**src/rtl/cw_pkg.sv**
```systemverilog
// Shared CW definitions: symbol codes, transmitter state encoding and
// default unit counts. The CW receiver uses the same symbol codes.
package cw_pkg;

  // Symbol request codes carried on sym_code
  localparam logic [1:0] SYM_DOT  = 2'd0;
  localparam logic [1:0] SYM_DASH = 2'd1;
  localparam logic [1:0] SYM_CHAR = 2'd2;
  localparam logic [1:0] SYM_WORD = 2'd3;

  // Transmitter phase
  typedef enum logic [1:0] {
    IDLE = 2'd0,
    MARK = 2'd1,
    GAP  = 2'd2
  } tx_state_e;

  // Default timing, in Morse units (clock cycles for UNIT_CYCLES)
  localparam int DEF_UNIT_CYCLES     = 1;
  localparam int DEF_DOT_UNITS       = 1;
  localparam int DEF_DASH_UNITS      = 4;
  localparam int DEF_INTRA_GAP_UNITS = 1;
  localparam int DEF_CHAR_GAP_UNITS  = 3;
  localparam int DEF_WORD_GAP_UNITS  = 8;

  // Counter widths
  localparam int PRESC_W    = 16;
  localparam int UNIT_CNT_W = 4;
  localparam int UNIT_MAX   = (1 << UNIT_CNT_W) - 1;

  // True for symbols that key the carrier
  function automatic logic is_mark_sym(input logic [1:0] code);
    return (code == SYM_DOT) || (code == SYM_DASH);
  endfunction

endpackage

```
**src/rtl/cw_unit_tick.sv**
```systemverilog
// Unit prescaler: counts 0..UNIT_CYCLES-1 and flags the last cycle of each
// Morse unit. A restart forces the count back to 0 for the next cycle so
// every phase begins on a fresh unit boundary.
module cw_unit_tick
  import cw_pkg::*;
#(
  parameter int UNIT_CYCLES = DEF_UNIT_CYCLES
) (
  input  logic clk,
  input  logic rst,
  input  logic i_restart,
  output logic o_tick,
  output logic o_tick_next
);

  localparam logic [PRESC_W-1:0] LAST = PRESC_W'(UNIT_CYCLES - 1);

  logic [PRESC_W-1:0] r_cnt;
  logic [PRESC_W-1:0] w_cnt_next;

  assign o_tick = (r_cnt == LAST);

  // Next prescaler value: wrap on tick, clear on restart, else count up
  always_comb begin
    // NOTE: default first so every path assigns the signal and no latch is inferred.
    w_cnt_next = '0;
    if (!i_restart && !o_tick) begin
      w_cnt_next = r_cnt + PRESC_W'(1);
    end
  end

  // Lets the owner predict a tick one cycle ahead for registered outputs
  assign o_tick_next = (w_cnt_next == LAST);

  // Prescaler register
  always_ff @(posedge clk or negedge rst) begin
    // NOTE: non-blocking assignments for state so all flops update together at the edge.
    if (!rst) begin
      r_cnt <= '0;
    end else begin
      r_cnt <= w_cnt_next;
    end
  end

endmodule

```
**src/rtl/tx_cw_m.sv**
```systemverilog
// CW keyer transmitter. Takes dot/dash/char-space/word-space requests over a
// valid/ready handshake and keys tx_cw with unit-exact mark and gap timing.
// A request offered in the final gap cycle chains with no extra low cycle.
module tx_cw_m
  import cw_pkg::*;
#(
  parameter int UNIT_CYCLES     = DEF_UNIT_CYCLES,
  parameter int DOT_UNITS       = DEF_DOT_UNITS,
  parameter int DASH_UNITS      = DEF_DASH_UNITS,
  parameter int INTRA_GAP_UNITS = DEF_INTRA_GAP_UNITS,
  parameter int CHAR_GAP_UNITS  = DEF_CHAR_GAP_UNITS,
  parameter int WORD_GAP_UNITS  = DEF_WORD_GAP_UNITS
) (
  input  logic       clk,
  input  logic       rst,
  input  logic       sym_valid,
  input  logic [1:0] sym_code,
  output logic       sym_ready,
  output logic       tx_cw,
  output logic       busy,
  output logic       sym_done
);

  // Elaboration-time parameter legality
  if (UNIT_CYCLES < 1 || UNIT_CYCLES > 65535) begin : g_bad_unit_cycles
    $error("tx_cw_m: UNIT_CYCLES must be 1..65535");
  end
  if (DOT_UNITS < 1 || DOT_UNITS > UNIT_MAX ||
      DASH_UNITS < 1 || DASH_UNITS > UNIT_MAX) begin : g_bad_mark_units
    $error("tx_cw_m: DOT_UNITS and DASH_UNITS must be 1..15");
  end
  if (INTRA_GAP_UNITS < 0 || INTRA_GAP_UNITS > UNIT_MAX ||
      CHAR_GAP_UNITS > UNIT_MAX || WORD_GAP_UNITS > UNIT_MAX) begin : g_bad_gap_units
    $error("tx_cw_m: gap unit parameters must be <= 15");
  end
  if (CHAR_GAP_UNITS < INTRA_GAP_UNITS ||
      WORD_GAP_UNITS < INTRA_GAP_UNITS) begin : g_bad_gap_order
    $error("tx_cw_m: CHAR/WORD gap must be >= INTRA_GAP_UNITS");
  end

  // Unit-count loads; a space only adds what the preceding intra gap lacks
  localparam logic [UNIT_CNT_W-1:0] DOT_L   = UNIT_CNT_W'(DOT_UNITS);
  localparam logic [UNIT_CNT_W-1:0] DASH_L  = UNIT_CNT_W'(DASH_UNITS);
  localparam logic [UNIT_CNT_W-1:0] INTRA_L = UNIT_CNT_W'(INTRA_GAP_UNITS);
  localparam logic [UNIT_CNT_W-1:0] CHAR_L  = UNIT_CNT_W'(CHAR_GAP_UNITS - INTRA_GAP_UNITS);
  localparam logic [UNIT_CNT_W-1:0] WORD_L  = UNIT_CNT_W'(WORD_GAP_UNITS - INTRA_GAP_UNITS);

  tx_state_e             r_state;
  tx_state_e             w_state_next;
  logic [UNIT_CNT_W-1:0] r_units;
  logic [UNIT_CNT_W-1:0] w_units_next;
  logic                  w_restart;
  logic                  w_tick;
  logic                  w_tick_next;
  logic                  w_accept;
  logic                  w_gap_end;
  logic                  r_tx;
  logic                  r_busy;
  logic                  r_done;

  cw_unit_tick #(
    .UNIT_CYCLES (UNIT_CYCLES)
  ) u_unit_tick (
    .clk         (clk),
    .rst         (rst),
    .i_restart   (w_restart),
    .o_tick      (w_tick),
    .o_tick_next (w_tick_next)
  );

  // A zero-length gap occupies a single cycle and ends immediately
  assign w_gap_end = (r_state == GAP) &&
                     ((r_units == '0) || (w_tick && (r_units == UNIT_CNT_W'(1))));
  assign sym_ready = (r_state == IDLE) || w_gap_end;
  assign w_accept  = sym_valid && sym_ready;

  // Next state, unit counter and prescaler restart
  always_comb begin
    w_state_next = r_state;
    w_units_next = r_units;
    w_restart    = 1'b0;

    unique case (r_state)
      IDLE: begin
        w_restart    = 1'b1;
        w_units_next = '0;
      end
      MARK: begin
        if (w_tick) begin
          if (r_units <= UNIT_CNT_W'(1)) begin
            w_state_next = GAP;
            w_units_next = INTRA_L;
            w_restart    = 1'b1;
          end else begin
            w_units_next = r_units - UNIT_CNT_W'(1);
          end
        end
      end
      GAP: begin
        if (w_gap_end) begin
          w_state_next = IDLE;
          w_units_next = '0;
          w_restart    = 1'b1;
        end else if (w_tick) begin
          w_units_next = r_units - UNIT_CNT_W'(1);
        end
      end
      default: begin
        w_state_next = IDLE;
        w_units_next = '0;
        w_restart    = 1'b1;
      end
    endcase

    // Accept is only possible in IDLE or the final gap cycle; it starts the new phase
    if (w_accept) begin
      w_restart = 1'b1;
      if (is_mark_sym(sym_code)) begin
        w_state_next = MARK;
        w_units_next = (sym_code == SYM_DOT) ? DOT_L : DASH_L;
      end else begin
        w_state_next = GAP;
        w_units_next = (sym_code == SYM_CHAR) ? CHAR_L : WORD_L;
      end
    end
  end

  // State, unit counter and registered outputs; sym_done is predicted one cycle ahead
  always_ff @(posedge clk or negedge rst) begin
    if (!rst) begin
      r_state <= IDLE;
      r_units <= '0;
      r_tx    <= 1'b0;
      r_busy  <= 1'b0;
      r_done  <= 1'b0;
    end else begin
      r_state <= w_state_next;
      r_units <= w_units_next;
      r_tx    <= (w_state_next == MARK);
      r_busy  <= (w_state_next != IDLE);
      r_done  <= (w_state_next == GAP) &&
                 ((w_units_next == '0) ||
                  ((w_units_next == UNIT_CNT_W'(1)) && w_tick_next));
    end
  end

  assign tx_cw    = r_tx;
  assign busy     = r_busy;
  assign sym_done = r_done;

endmodule

```
**config.mk**
```make
export PLATFORM = ihp-sg13g2
export DESIGN_NAME = tx_cw_m
export DESIGN_NICKNAME = d
export VERILOG_FILES = /design/src/rtl/cw_pkg.sv /design/src/rtl/cw_unit_tick.sv /design/src/rtl/tx_cw_m.sv
export SDC_FILE = /design/constraint.sdc
export NUM_CORES = 1
export LEC_CHECK = 0
export BUFFER_PORTS_ARGS = -buffer_cell sg13g2_buf_2
export CORE_ASPECT_RATIO = 1.2
export CORE_UTILIZATION = 47
export CTS_BUF_LIST = sg13g2_buf_4
export CTS_CLUSTER_SIZE = 5
export DETAILED_ROUTE_END_ITERATION = 8
export PLACE_DENSITY_LB_ADDON = 0.08
export SLEW_MARGIN = 20
export SYNTH_ARGS = -nofsm -noshare
export SYNTH_HDL_FRONTEND = slang
export SYNTH_SLANG_ARGS = --single-unit
```
**constraint.sdc**
```tcl
create_clock -name clk -period 3.4 [get_ports clk]
set_clock_uncertainty 0.2 [all_clocks]
set_input_delay 0.51 -clock clk [delete_from_list [all_inputs] [get_ports clk]]
set_output_delay 0.51 -clock clk [all_outputs]
set_load 0.01 [all_outputs]
```
Word-level counts from Yosys, hierarchy flattened --
Cells that the tools add are included.
Storage, ports and cells: flip-flop bits (word level) 25, logic and storage cells 57
Operators by class: equality and inequality tests 8, add/sub/neg operators 2, reduce and logical (&&, ||, !) cells 19, muxes and demuxes 21, magnitude comparators 1
Operator list (count):
- zero test 16 bit | 2
- 2-to-1 mux 4 bit | 5
- adder 16 x 1 -> 16 bit, second input constant | 1
- 2-to-1 mux 16 bit | 1
- 2-to-1 mux 2 bit | 5
- 2-to-1 mux 3 bit | 3
- == test 4 x 1 -> 1 bit, second input constant | 2
- zero test 4 bit | 2
- one-hot mux 4 bit (2 select lines) | 1
- == test 2 x 1 -> 1 bit, second input constant | 3
- == test 2 bit, second input constant | 3
- logical AND 1 bit | 6
- one-hot mux 2 bit (3 select lines) | 1
- <= comparator 4 x 1 -> 1 bit, second input constant | 1
- zero test 2 bit | 2
- logical OR 1 bit | 4
- 2-to-1 mux 1 bit | 4
- subtractor 4 x 1 -> 4 bit, second input constant | 1
- zero test 1 bit | 2
- one-hot mux 1 bit (2 select lines) | 1
- nonzero test 2 bit | 1

Depth between registers and ports, before layout --
Gate-level depths: netlist of run 1.
depth in word-level cells 14, mapped depth 7, depth with buffers taken out 6

Hierarchy --
A second synthesis of run 1 with hierarchy kept.
Unflattened totals: cells, all modules 149, area total of the unflattened synthesis 2413.0 sq um
By module, submodules not included:
- cw_unit_tick | times used 1, cells each 83, area each 1478.7 sq um
- tx_cw_m | times used 1, cells each 66, area each 934.3 sq um

Least setup slack after synthesis of run 1 --
OpenSTA, ideal clock, no wires.
kind register -> output, from register u_unit_tick.r_cnt[10], to output port sym_ready, cell stages (with the launch flop) 7, required time 2690 ps, path buffers 1, arrival time 961 ps, path slack 1729 ps, cells stage by stage dfrbpq_1 nor4_1 nand4_1 buf_1 nand2_1 nand2b_1 a21oi_1
On the way: longest elaborated chain between the ends 5
Ends and longest elaborated chain:
- start: declaration | line cw_unit_tick.sv:18 | logic [PRESC_W-1:0] r_cnt;
- start signal: assignment | line cw_unit_tick.sv:41 | r_cnt <= w_cnt_next;
- zero test 16 bit | line cw_unit_tick.sv:21 | assign o_tick = (r_cnt == LAST);
- logical AND 1 bit | line tx_cw_m.sv:73 | ((r_units == '0) || (w_tick && (r_units == UNIT_CNT_W'(1))));
- logical OR 1 bit | line tx_cw_m.sv:73
- logical AND 1 bit | line tx_cw_m.sv:72 | assign w_gap_end = (r_state == GAP) &&
- logical OR 1 bit | line tx_cw_m.sv:74 | assign sym_ready = (r_state == IDLE) || w_gap_end;
- end: declaration | line tx_cw_m.sv:18 | output logic sym_ready,
No other way between the ends.

Worst setup path after layout of run 1 --
from register u_unit_tick.r_cnt[14], to output port sym_ready
The elaborated chain is that of the path after synthesis.

==> results.yml, run 1 <==
outcome:
  run_status: "complete, no violations"
yosys:
  synthDistinctLibCells: 24
  syn-cell-area_um2: 2390
  synthTopCellsByCount: "nor2_1, dfrbpq_1, nand2_1"
  avgSynthCellArea_um2: 16.1
  syn_inst: 148
  synthFlopType: "dfrbpq_1"
  syn_nets: 153
  ys_warn_count: 1
  synth_area_leaders: "dfrbpq_1, nor2_1, xnor2_1, xor2_1, o21ai_1"
  yosysSeqAreaShare: 0.492
  yosysMostFrequentCell: "nor2_1"
  synth_top_area_frac: 0.492
  yosysTopAreaCell: "dfrbpq_1"
  synth_seq_cells: 24
finish:
  drive_gt1_frac: 0.0976
  syn2layout_area_growth_pct: 6.99
  fillers: 287
  final_nets: 171
  insertedDiodeCount: 0
  final_util: 0.522
  fin_area_um2: 2560
setup_path:
  cp.arrival_ns: 1.31
  r2r-end: "u_unit_tick.r_cnt[2]"
  rr_startpoint: "u_unit_tick.r_cnt[14]"
  start_kind: "register"
  ff2ff_setup_slack_ns: 1.69
  cp_max_fo: 4
  worstSetupEndpointType: "output port"
  required_ns: 2.69
  worstRegToRegCells: 7
  critical_path_class: "register to output port"
power_and_ir_drop:
  total_power_w: 0.000755
  power.leakage_nw: 155
  power_frac_clock: 0.147
  pwr-share-comb: 0.249
  ir_worst_vdd_mv: 2.36
  power_density_nw_per_um2: 295
  p_switching_w: 0.000190
  internal_power_w: 0.000565
  sw_frac_of_total: 0.251
  p_seq_frac: 0.604
global_routing:
  grt_pass1_wl_um: 6360
  grt_use_total: 0.0525
  grt_pass1_vias: 1058
  grt-ovfl-total: 0
  grt_max_degree: 9
  antenna_found_initial: 0
floorplanning:
  coreArea_um2: 4900
  die_area_um2: 11300
  die-height_um: 113
  io_pins: 9
  fp.dieW_um: 100
  rows: 20
  taps: 0
  start_util: 0.488
detailed_routing:
  drt-initial-drc-count: 120
  vias: 1105
  first_pass_iters: 4
  viasPerCell: 6.74
  drcViolationCount: 0
  wl_metal4_um: 111
  wl_per_cell_um: 22.6
  drt-metal2-wl_um: 2210
  route.metal3.wl_um: 1390
  ant_nets: 0
  drt_wl_total_um: 3710
clocking:
  clock-sinks: 24
  insertion_delay_ns: 0.19
  clk_path_buf_depth: 2
  hold_buffers: 0
  clk_pin_slew_ns: 0.04
  h-tree-depth: 2
  cts-root-buf: "buf_4"
  cts_tree: "done"
  cts-resized-gates: 0
  cts_setup_buffers: 0
  cts_buffers: 5
timing:
  fin_crit_ns: 2.02
  setup_violations: 0
  maxSlewViolCount: 0
  drv_fanout: 0
  slew_headroom: 0.901
  max_freq_ghz: 0.494
  hold_viol_final: 0
  fin_crit_sh: 0.595
  rsz0062_at_grt: "no"
  worst_slew_pin_slew_ns: 0.249
  totalNegativeSetupSlack_ns: 0
  hold_ws_ns: 0.128
placement:
  gp_congestion: 0.451
  dpl_cell_area_um2: 2480
  dpl.hpwl_um: 2900
  portBuffers: 8
min_path:
  hold_end: "u_unit_tick.r_cnt[0]"
  hp-class: "register to register"
  min_path_cells: 1
  holdCritStartpoint: "u_unit_tick.r_cnt[0]"
run:
  maxCapViolations: 0
worst max-delay path by stage:
stage | from | to | slack, ns | depth (start not counted)
6_report | u_unit_tick.r_cnt[14] | sym_ready | 1.38 | 6
5_1_grt | u_unit_tick.r_cnt[14] | sym_ready | 1.16 | 6
4_1_cts | u_unit_tick.r_cnt[14] | sym_ready | 1.35 | 6
3_5_place_dp | u_unit_tick.r_cnt[14] | sym_ready | 1.56 | 6
3_3_place_gp | u_unit_tick.r_cnt[14] | sym_ready | 1.59 | 6
2_1_floorplan | u_unit_tick.r_cnt[10] | sym_ready | 1.73 | 6
routing by layer:
metal	global-route usage	up-vias	part of all wire
Metal4	0	0	0.030
Metal3	0.0685	34	0.37
Metal2	0.151	510	0.60
Metal1	-	561	-
Metal5	0	-	0
worst max-delay path: stages (launching register included):
cell	delay [ns]
dfrbpq_1	0.22
nor4_1	0.23
nand4_1	0.21
nand2_1	0.13
nand2b_1	0.13
a21oi_1	0.10
buf_2	0.10
final cells by class:
class	count	area (µm²)	area share
Clock buffer	5	72.6	0.0284
Inverter	4	21.8	0.00852
Multi-Input combinational cell	115	1160	0.452
Sequential cell	24	1180	0.460
Timing Repair Buffer	16	131	0.0511
logic make-up after synthesis:
family                 count (synthesis)  synth area share
AO/OA/AOI/OAI                         22            0.0865
flip-flops                            24             0.492
XOR/XNOR                              16            0.0972
buffers and inverters                  9            0.0243
AND/OR/NAND/NOR                       76             0.292
multiplexers                           1           0.00759
cells in the final DEF (no fill, tap or decap):
master | Yosys | layout
nor2_1 | 26 | 26
nand2_1 | 13 | 13
buf_1 | 5 | 8
and4_1 | 2 | 2
or2_1 | 1 | 1
buf_2 | 0 | 8
nor4_2 | 2 | 2
nand4_1 | 4 | 4
and4_2 | 1 | 1
inv_1 | 4 | 4
nand3_1 | 6 | 6
mux2_1 | 1 | 1
dfrbpq_1 | 24 | 24
and3_1 | 1 | 1
nor4_1 | 4 | 4
xor2_1 | 8 | 8
nor3_1 | 3 | 3
buf_4 | 0 | 5
nand2b_1 | 5 | 5
a22oi_1 | 4 | 4
o21ai_1 | 11 | 11
xnor2_1 | 8 | 8
nand3b_1 | 3 | 3
or3_1 | 2 | 2
a21oi_1 | 7 | 7
and2_1 | 3 | 3
registers in the layout (all words and copies together) (netlist names):
| register | count |
|---|---|
| u_unit_tick.r_cnt | 16 |
| r_state | 2 |
| sym_done | 1 |
| busy | 1 |
| r_units | 4 |
stage by stage:
step           setup slack (ns)  std cells
4_1_cts                    1.35        164
2_1_floorplan              1.73        148
5_1_grt                    1.16        164
3_5_place_dp               1.56        159
3_3_place_gp               1.59        159
6_report                   1.38        164
power groups by stage:
stage | Sequential (W) | Combinational (W) | Clock (W)
after floorplan | 0.000456 | 0.000137 | 0
after global placement | 0.000460 | 0.000185 | 0
after detailed placement | 0.000460 | 0.000187 | 0
after CTS | 0.000455 | 0.000187 | 0.000116
after global routing | 0.000458 | 0.000213 | 0.000126
final | 0.000456 | 0.000188 | 0.000111
(Power assumes the default switching activity.)
==> run 2, diff against run 1 <==
==> constraint.sdc (replaced) <==
create_clock -name clk -period 2.1 [get_ports clk]
set_clock_uncertainty 0.2 [all_clocks]
set_input_delay 0.315 -clock clk [delete_from_list [all_inputs] [get_ports clk]]
set_output_delay 0.315 -clock clk [all_outputs]
set_load 0.01 [all_outputs]
==> run 2 against run 1 <==
  * Final cell count stayed put
  * Design area is the same
  * Clock power grew 62%
  * Total power rose by 62%
  * Worst setup slack got worse by 1.1 ns
  * Count of clock-buffer cells in the layout is the same
  * Largest cell class unchanged
  * Highest routed layer unchanged
==> results.yml, run 2 (same netlist as run 1, synthesis figures left out) <==
outcome:
  run_status: "complete, no violations"
floorplanning:
  coreArea_um2: 4900
  taps: 0
  io_pins: 9
  die-height_um: 113
  rows: 20
  start_util: 0.488
  fp.dieW_um: 100
  die_area_um2: 11300
timing:
  rsz0062_at_grt: "no"
  hold_viol_final: 0
  fin_crit_ns: 1.86
  drv_fanout: 0
  slew_headroom: 0.891
  totalNegativeSetupSlack_ns: 0
  maxSlewViolCount: 0
  max_freq_ghz: 0.539
  setup_violations: 0
  worst_slew_pin_slew_ns: 0.274
  fin_crit_sh: 0.884
  hold_ws_ns: 0.113
power_and_ir_drop:
  ir_worst_vdd_mv: 4.55
  power.leakage_nw: 152
  power_density_nw_per_um2: 479
clocking:
  h-tree-depth: 2
  cts-resized-gates: 0
  cts_tree: "done"
  clock-sinks: 24
  insertion_delay_ns: 0.19
  cts_buffers: 5
  clk_path_buf_depth: 2
  cts-root-buf: "buf_4"
  clk_pin_slew_ns: 0.04
  hold_buffers: 0
  cts_setup_buffers: 0
setup_path:
  required_ns: 1.58
  cp_max_fo: 6
  start_kind: "register"
  cp.arrival_ns: 1.34
  critical_path_class: "register to output port"
  worstSetupEndpointType: "output port"
finish:
  final_util: 0.522
  mostFrequentLayoutCells: "nor2_1, dfrbpq_1, nand2_1, o21ai_1"
  reg_top3: "u_unit_tick.r_cnt x16, r_units x4, r_state x2"
  insertedDiodeCount: 0
  final_nets: 171
  layout_commonest_cell: "nor2_1"
  largest_reg_flops: 16
  syn2layout_area_growth_pct: 6.99
  regMostFlops: "u_unit_tick.r_cnt"
  fin_area_um2: 2560
  fillers: 300
  drive_gt1_frac: 0.0976
placement:
  dpl.hpwl_um: 2830
  gp_congestion: 0.454
  dpl_cell_area_um2: 2480
  portBuffers: 8
global_routing:
  grt_use_metal2: 0.149
  grt_max_degree: 9
  grt-ovfl-total: 0
  antenna_found_initial: 0
  grt_pass1_vias: 1064
  gr-max-usage-layer: "Metal2"
  use_metal3: 0.0678
  metal4_usage: 0.00129
  grt_pass1_wl_um: 6400
  grt_use_total: 0.0520
detailed_routing:
  ant_nets: 0
  drt_wl_total_um: 3660
  wl_per_cell_um: 22.3
  first_pass_iters: 4
  viasPerCell: 6.56
  drt-initial-drc-count: 80
  drcViolationCount: 0
  vias: 1076
run:
  maxCapViolations: 0
min_path:
  hp-class: "input pin to register"
## run 2: critical path: stages (launching register included)
cell and delay [ns]:
dfrbpq_1 0.23, nor4_1 0.24, nand4_1 0.23, nand2_1 0.13, nand2b_1 0.13, a21oi_1 0.10
buf_2 0.10
## run 2: area by class of cell
cell class	count	area, µm²	share of cell area
clock buffer	5	72.6	0.0284
sequential	24	1180	0.460
multi-input combinational	115	1160	0.452
inverter	4	21.8	0.00852
timing repair buffer	16	131	0.0511
## run 2: power by group
group | internal (W) | switching, W
sequential | 0.000702 | 0.0000358
clock | 0.0000878 | 0.0000926
combinational | 0.000125 | 0.000179
total | 0.000915 | 0.000308
## run 2: through the flow
step | instances | total power, W | setup WS [ns]
finish | 164 | 0.00122 | 0.244
global route | 164 | 0.00130 | 0.0563
CTS | 164 | 0.00123 | 0.241
detailed placement | 159 | 0.00105 | 0.351
global placement | 159 | 0.00105 | 0.368
floorplan | 148 | 0.000960 | 0.585
## run 2: worst paths after layout
kind	end	start	slack, ns	depth (start not counted)
max in group asynchronous	r_units[3]	rst	1.28	2
worst max register to register	sym_done	u_unit_tick.r_cnt[0]	0.37	6
worst min-delay path	busy	sym_valid	0.11	3
worst max-delay path	sym_ready	u_unit_tick.r_cnt[0]	0.24	6
min in group asynchronous	u_unit_tick.r_cnt[6]	rst	0.13	1
worst min register to register	u_unit_tick.r_cnt[9]	u_unit_tick.r_cnt[9]	0.14	2
## run 2: routing by layer
metal	up-vias	wire length, µm
Metal1	565	-
Metal2	482	2190
Metal3	29	1340
Metal4	0	129
Metal5	-	0
==> run 3, diff against run 2 <==
--- a/config.mk
+++ b/config.mk
@@ -12,6 +12,7 @@
 export CTS_CLUSTER_SIZE = 5
 export DETAILED_ROUTE_END_ITERATION = 8
 export PLACE_DENSITY_LB_ADDON = 0.08
+export RECOVER_POWER = 25
 export SLEW_MARGIN = 20
 export SYNTH_ARGS = -nofsm -noshare
 export SYNTH_HDL_FRONTEND = slang
==> run 3 against run 2 <==
  * Design area barely moved
  * Combinational power about the same
  * Core utilization barely moved
  * Global-route usage unchanged
  * Worst hold slack unchanged
  * Sequential power is essentially flat
  * Total power about the same
  * Sequential cell count stayed put
  * Highest routed layer unchanged
  * Routed wire length hardly changed
  * Critical endpoint unchanged
  * Critical path type unchanged
==> results.yml, run 3 (same netlist as run 1, synthesis figures left out) <==
setup_path:
  worstRegToRegCells: 6
  r2r-end: "sym_done"
  start_kind: "register"
  ff2ff_setup_slack_ns: 0.37
  cp_max_fo: 6
  worstSetupEndpointType: "output port"
  cp.arrival_ns: 1.34
  critical_path_class: "register to output port"
  rr_startpoint: "u_unit_tick.r_cnt[0]"
  required_ns: 1.58
timing:
  max_freq_ghz: 0.539
  fin_crit_sh: 0.884
  slew_headroom: 0.891
  totalNegativeSetupSlack_ns: 0
  worst_slew_pin_slew_ns: 0.273
  maxSlewViolCount: 0
  fin_crit_ns: 1.86
  rsz0062_at_grt: "no"
  setup_violations: 0
  drv_fanout: 0
  hold_viol_final: 0
clocking:
  insertion_delay_ns: 0.19
  cts-root-buf: "buf_4"
  cts_tree: "done"
  clk_path_buf_depth: 2
  hold_buffers: 0
  cts_setup_buffers: 0
  clk_pin_slew_ns: 0.04
  cts-resized-gates: 0
  cts_buffers: 5
  h-tree-depth: 2
  clock-sinks: 24
power_and_ir_drop:
  power.leakage_nw: 152
  ir_worst_vdd_mv: 4.55
  internal_power_w: 0.000915
  p_seq_frac: 0.604
  power_frac_clock: 0.147
  sw_frac_of_total: 0.252
  total_power_w: 0.00122
  pwr-share-comb: 0.249
  power_density_nw_per_um2: 479
  p_switching_w: 0.000308
floorplanning:
  rows: 20
  coreArea_um2: 4900
  fp.dieW_um: 100
  die-height_um: 113
  die_area_um2: 11300
  taps: 0
  io_pins: 9
  start_util: 0.488
finish:
  mostFrequentLayoutCells: "nor2_1, dfrbpq_1, nand2_1, o21ai_1, buf_1"
  syn2layout_area_growth_pct: 6.91
  reg_top3: "u_unit_tick.r_cnt x16, r_units x4, r_state x2"
  regMostFlops: "u_unit_tick.r_cnt"
  fillers: 301
  final_nets: 171
  largest_reg_flops: 16
  layout_commonest_cell: "nor2_1"
  drive_gt1_frac: 0.0915
  final_util: 0.521
  insertedDiodeCount: 0
min_path:
  holdCritStartpoint: "sym_valid"
  min_path_cells: 3
  hp-class: "input pin to register"
  hold_end: "busy"
global_routing:
  grt_use_metal2: 0.149
  grt_use_total: 0.0520
  grt_max_degree: 9
  metal4_usage: 0.00129
  use_metal3: 0.0678
  grt_pass1_wl_um: 6400
  grt_pass1_vias: 1064
  antenna_found_initial: 0
  gr-max-usage-layer: "Metal2"
  grt-ovfl-total: 0
placement:
  dpl.hpwl_um: 2830
  portBuffers: 8
  gp_congestion: 0.454
detailed_routing:
  drcViolationCount: 0
  drt-initial-drc-count: 79
  ant_nets: 0
  vias: 1076
  wl_per_cell_um: 22.3
  viasPerCell: 6.56
  drt_wl_total_um: 3660
  first_pass_iters: 4
outcome:
  run_status: "complete, no violations"
run:
  maxCapViolations: 0
[run 3: changes by cell type in the layout (fill, tap and decap cells not counted)]
cell,previous run,this run
buf_1,8,9
buf_2,8,7
[run 3: power by group through the flow]
stage                     Sequential, W  Combinational [W]  Clock (W)
after floorplan                0.000739           0.000222          0
after global placement         0.000746           0.000304          0
after detailed placement       0.000746           0.000305          0
after CTS                      0.000737           0.000306   0.000190
after global routing           0.000744           0.000349   0.000206
final                          0.000738           0.000304   0.000180
[run 3: routing by layer]
metal	wire [µm]	vias to the layer above
Metal1	-	566
Metal4	129	0
Metal5	0	-
Metal3	1330	29
Metal2	2200	481
[run 3: final cells by class]
class / instances / area [µm²] / area share
sequential: 24 / 1180 / 0.460
multi-input combinational: 115 / 1160 / 0.452
timing repair buffer: 16 / 129 / 0.0504
clock buffer: 5 / 72.6 / 0.0284
inverter: 4 / 21.8 / 0.00852
[run 3: stage by stage]
step | setup slack [ns] | cell area [µm²] | hold slack (ns) | cells
after global routing | 0.0563 | 2550 | 0.107 | 164
after CTS | 0.241 | 2560 | 0.104 | 164
final | 0.244 | 2550 | 0.113 | 164
after detailed placement | 0.351 | 2480 | 0.124 | 159
after floorplan | 0.585 | 2390 | 0.0908 | 148
after global placement | 0.368 | 2480 | 0.123 | 159
[run 3: how the worst max path moves through the flow]
stage	startpoint	endpoint	slack [ns]	cells past startpoint
3_5_place_dp	u_unit_tick.r_cnt[0]	sym_done	0.35	6
6_report	u_unit_tick.r_cnt[0]	sym_ready	0.24	6
3_3_place_gp	u_unit_tick.r_cnt[0]	sym_done	0.37	6
4_1_cts	u_unit_tick.r_cnt[0]	sym_ready	0.24	6
2_1_floorplan	u_unit_tick.r_cnt[0]	sym_done	0.59	6
5_1_grt	u_unit_tick.r_cnt[0]	sym_ready	0.06	6
[run 3: worst max-delay path: stages, from the launching register on]
cell      delay (ns)
dfrbpq_1        0.23
nor4_1          0.24
nand4_1         0.23
nand2_1         0.13
nand2b_1        0.13
a21oi_1         0.10
buf_2           0.10
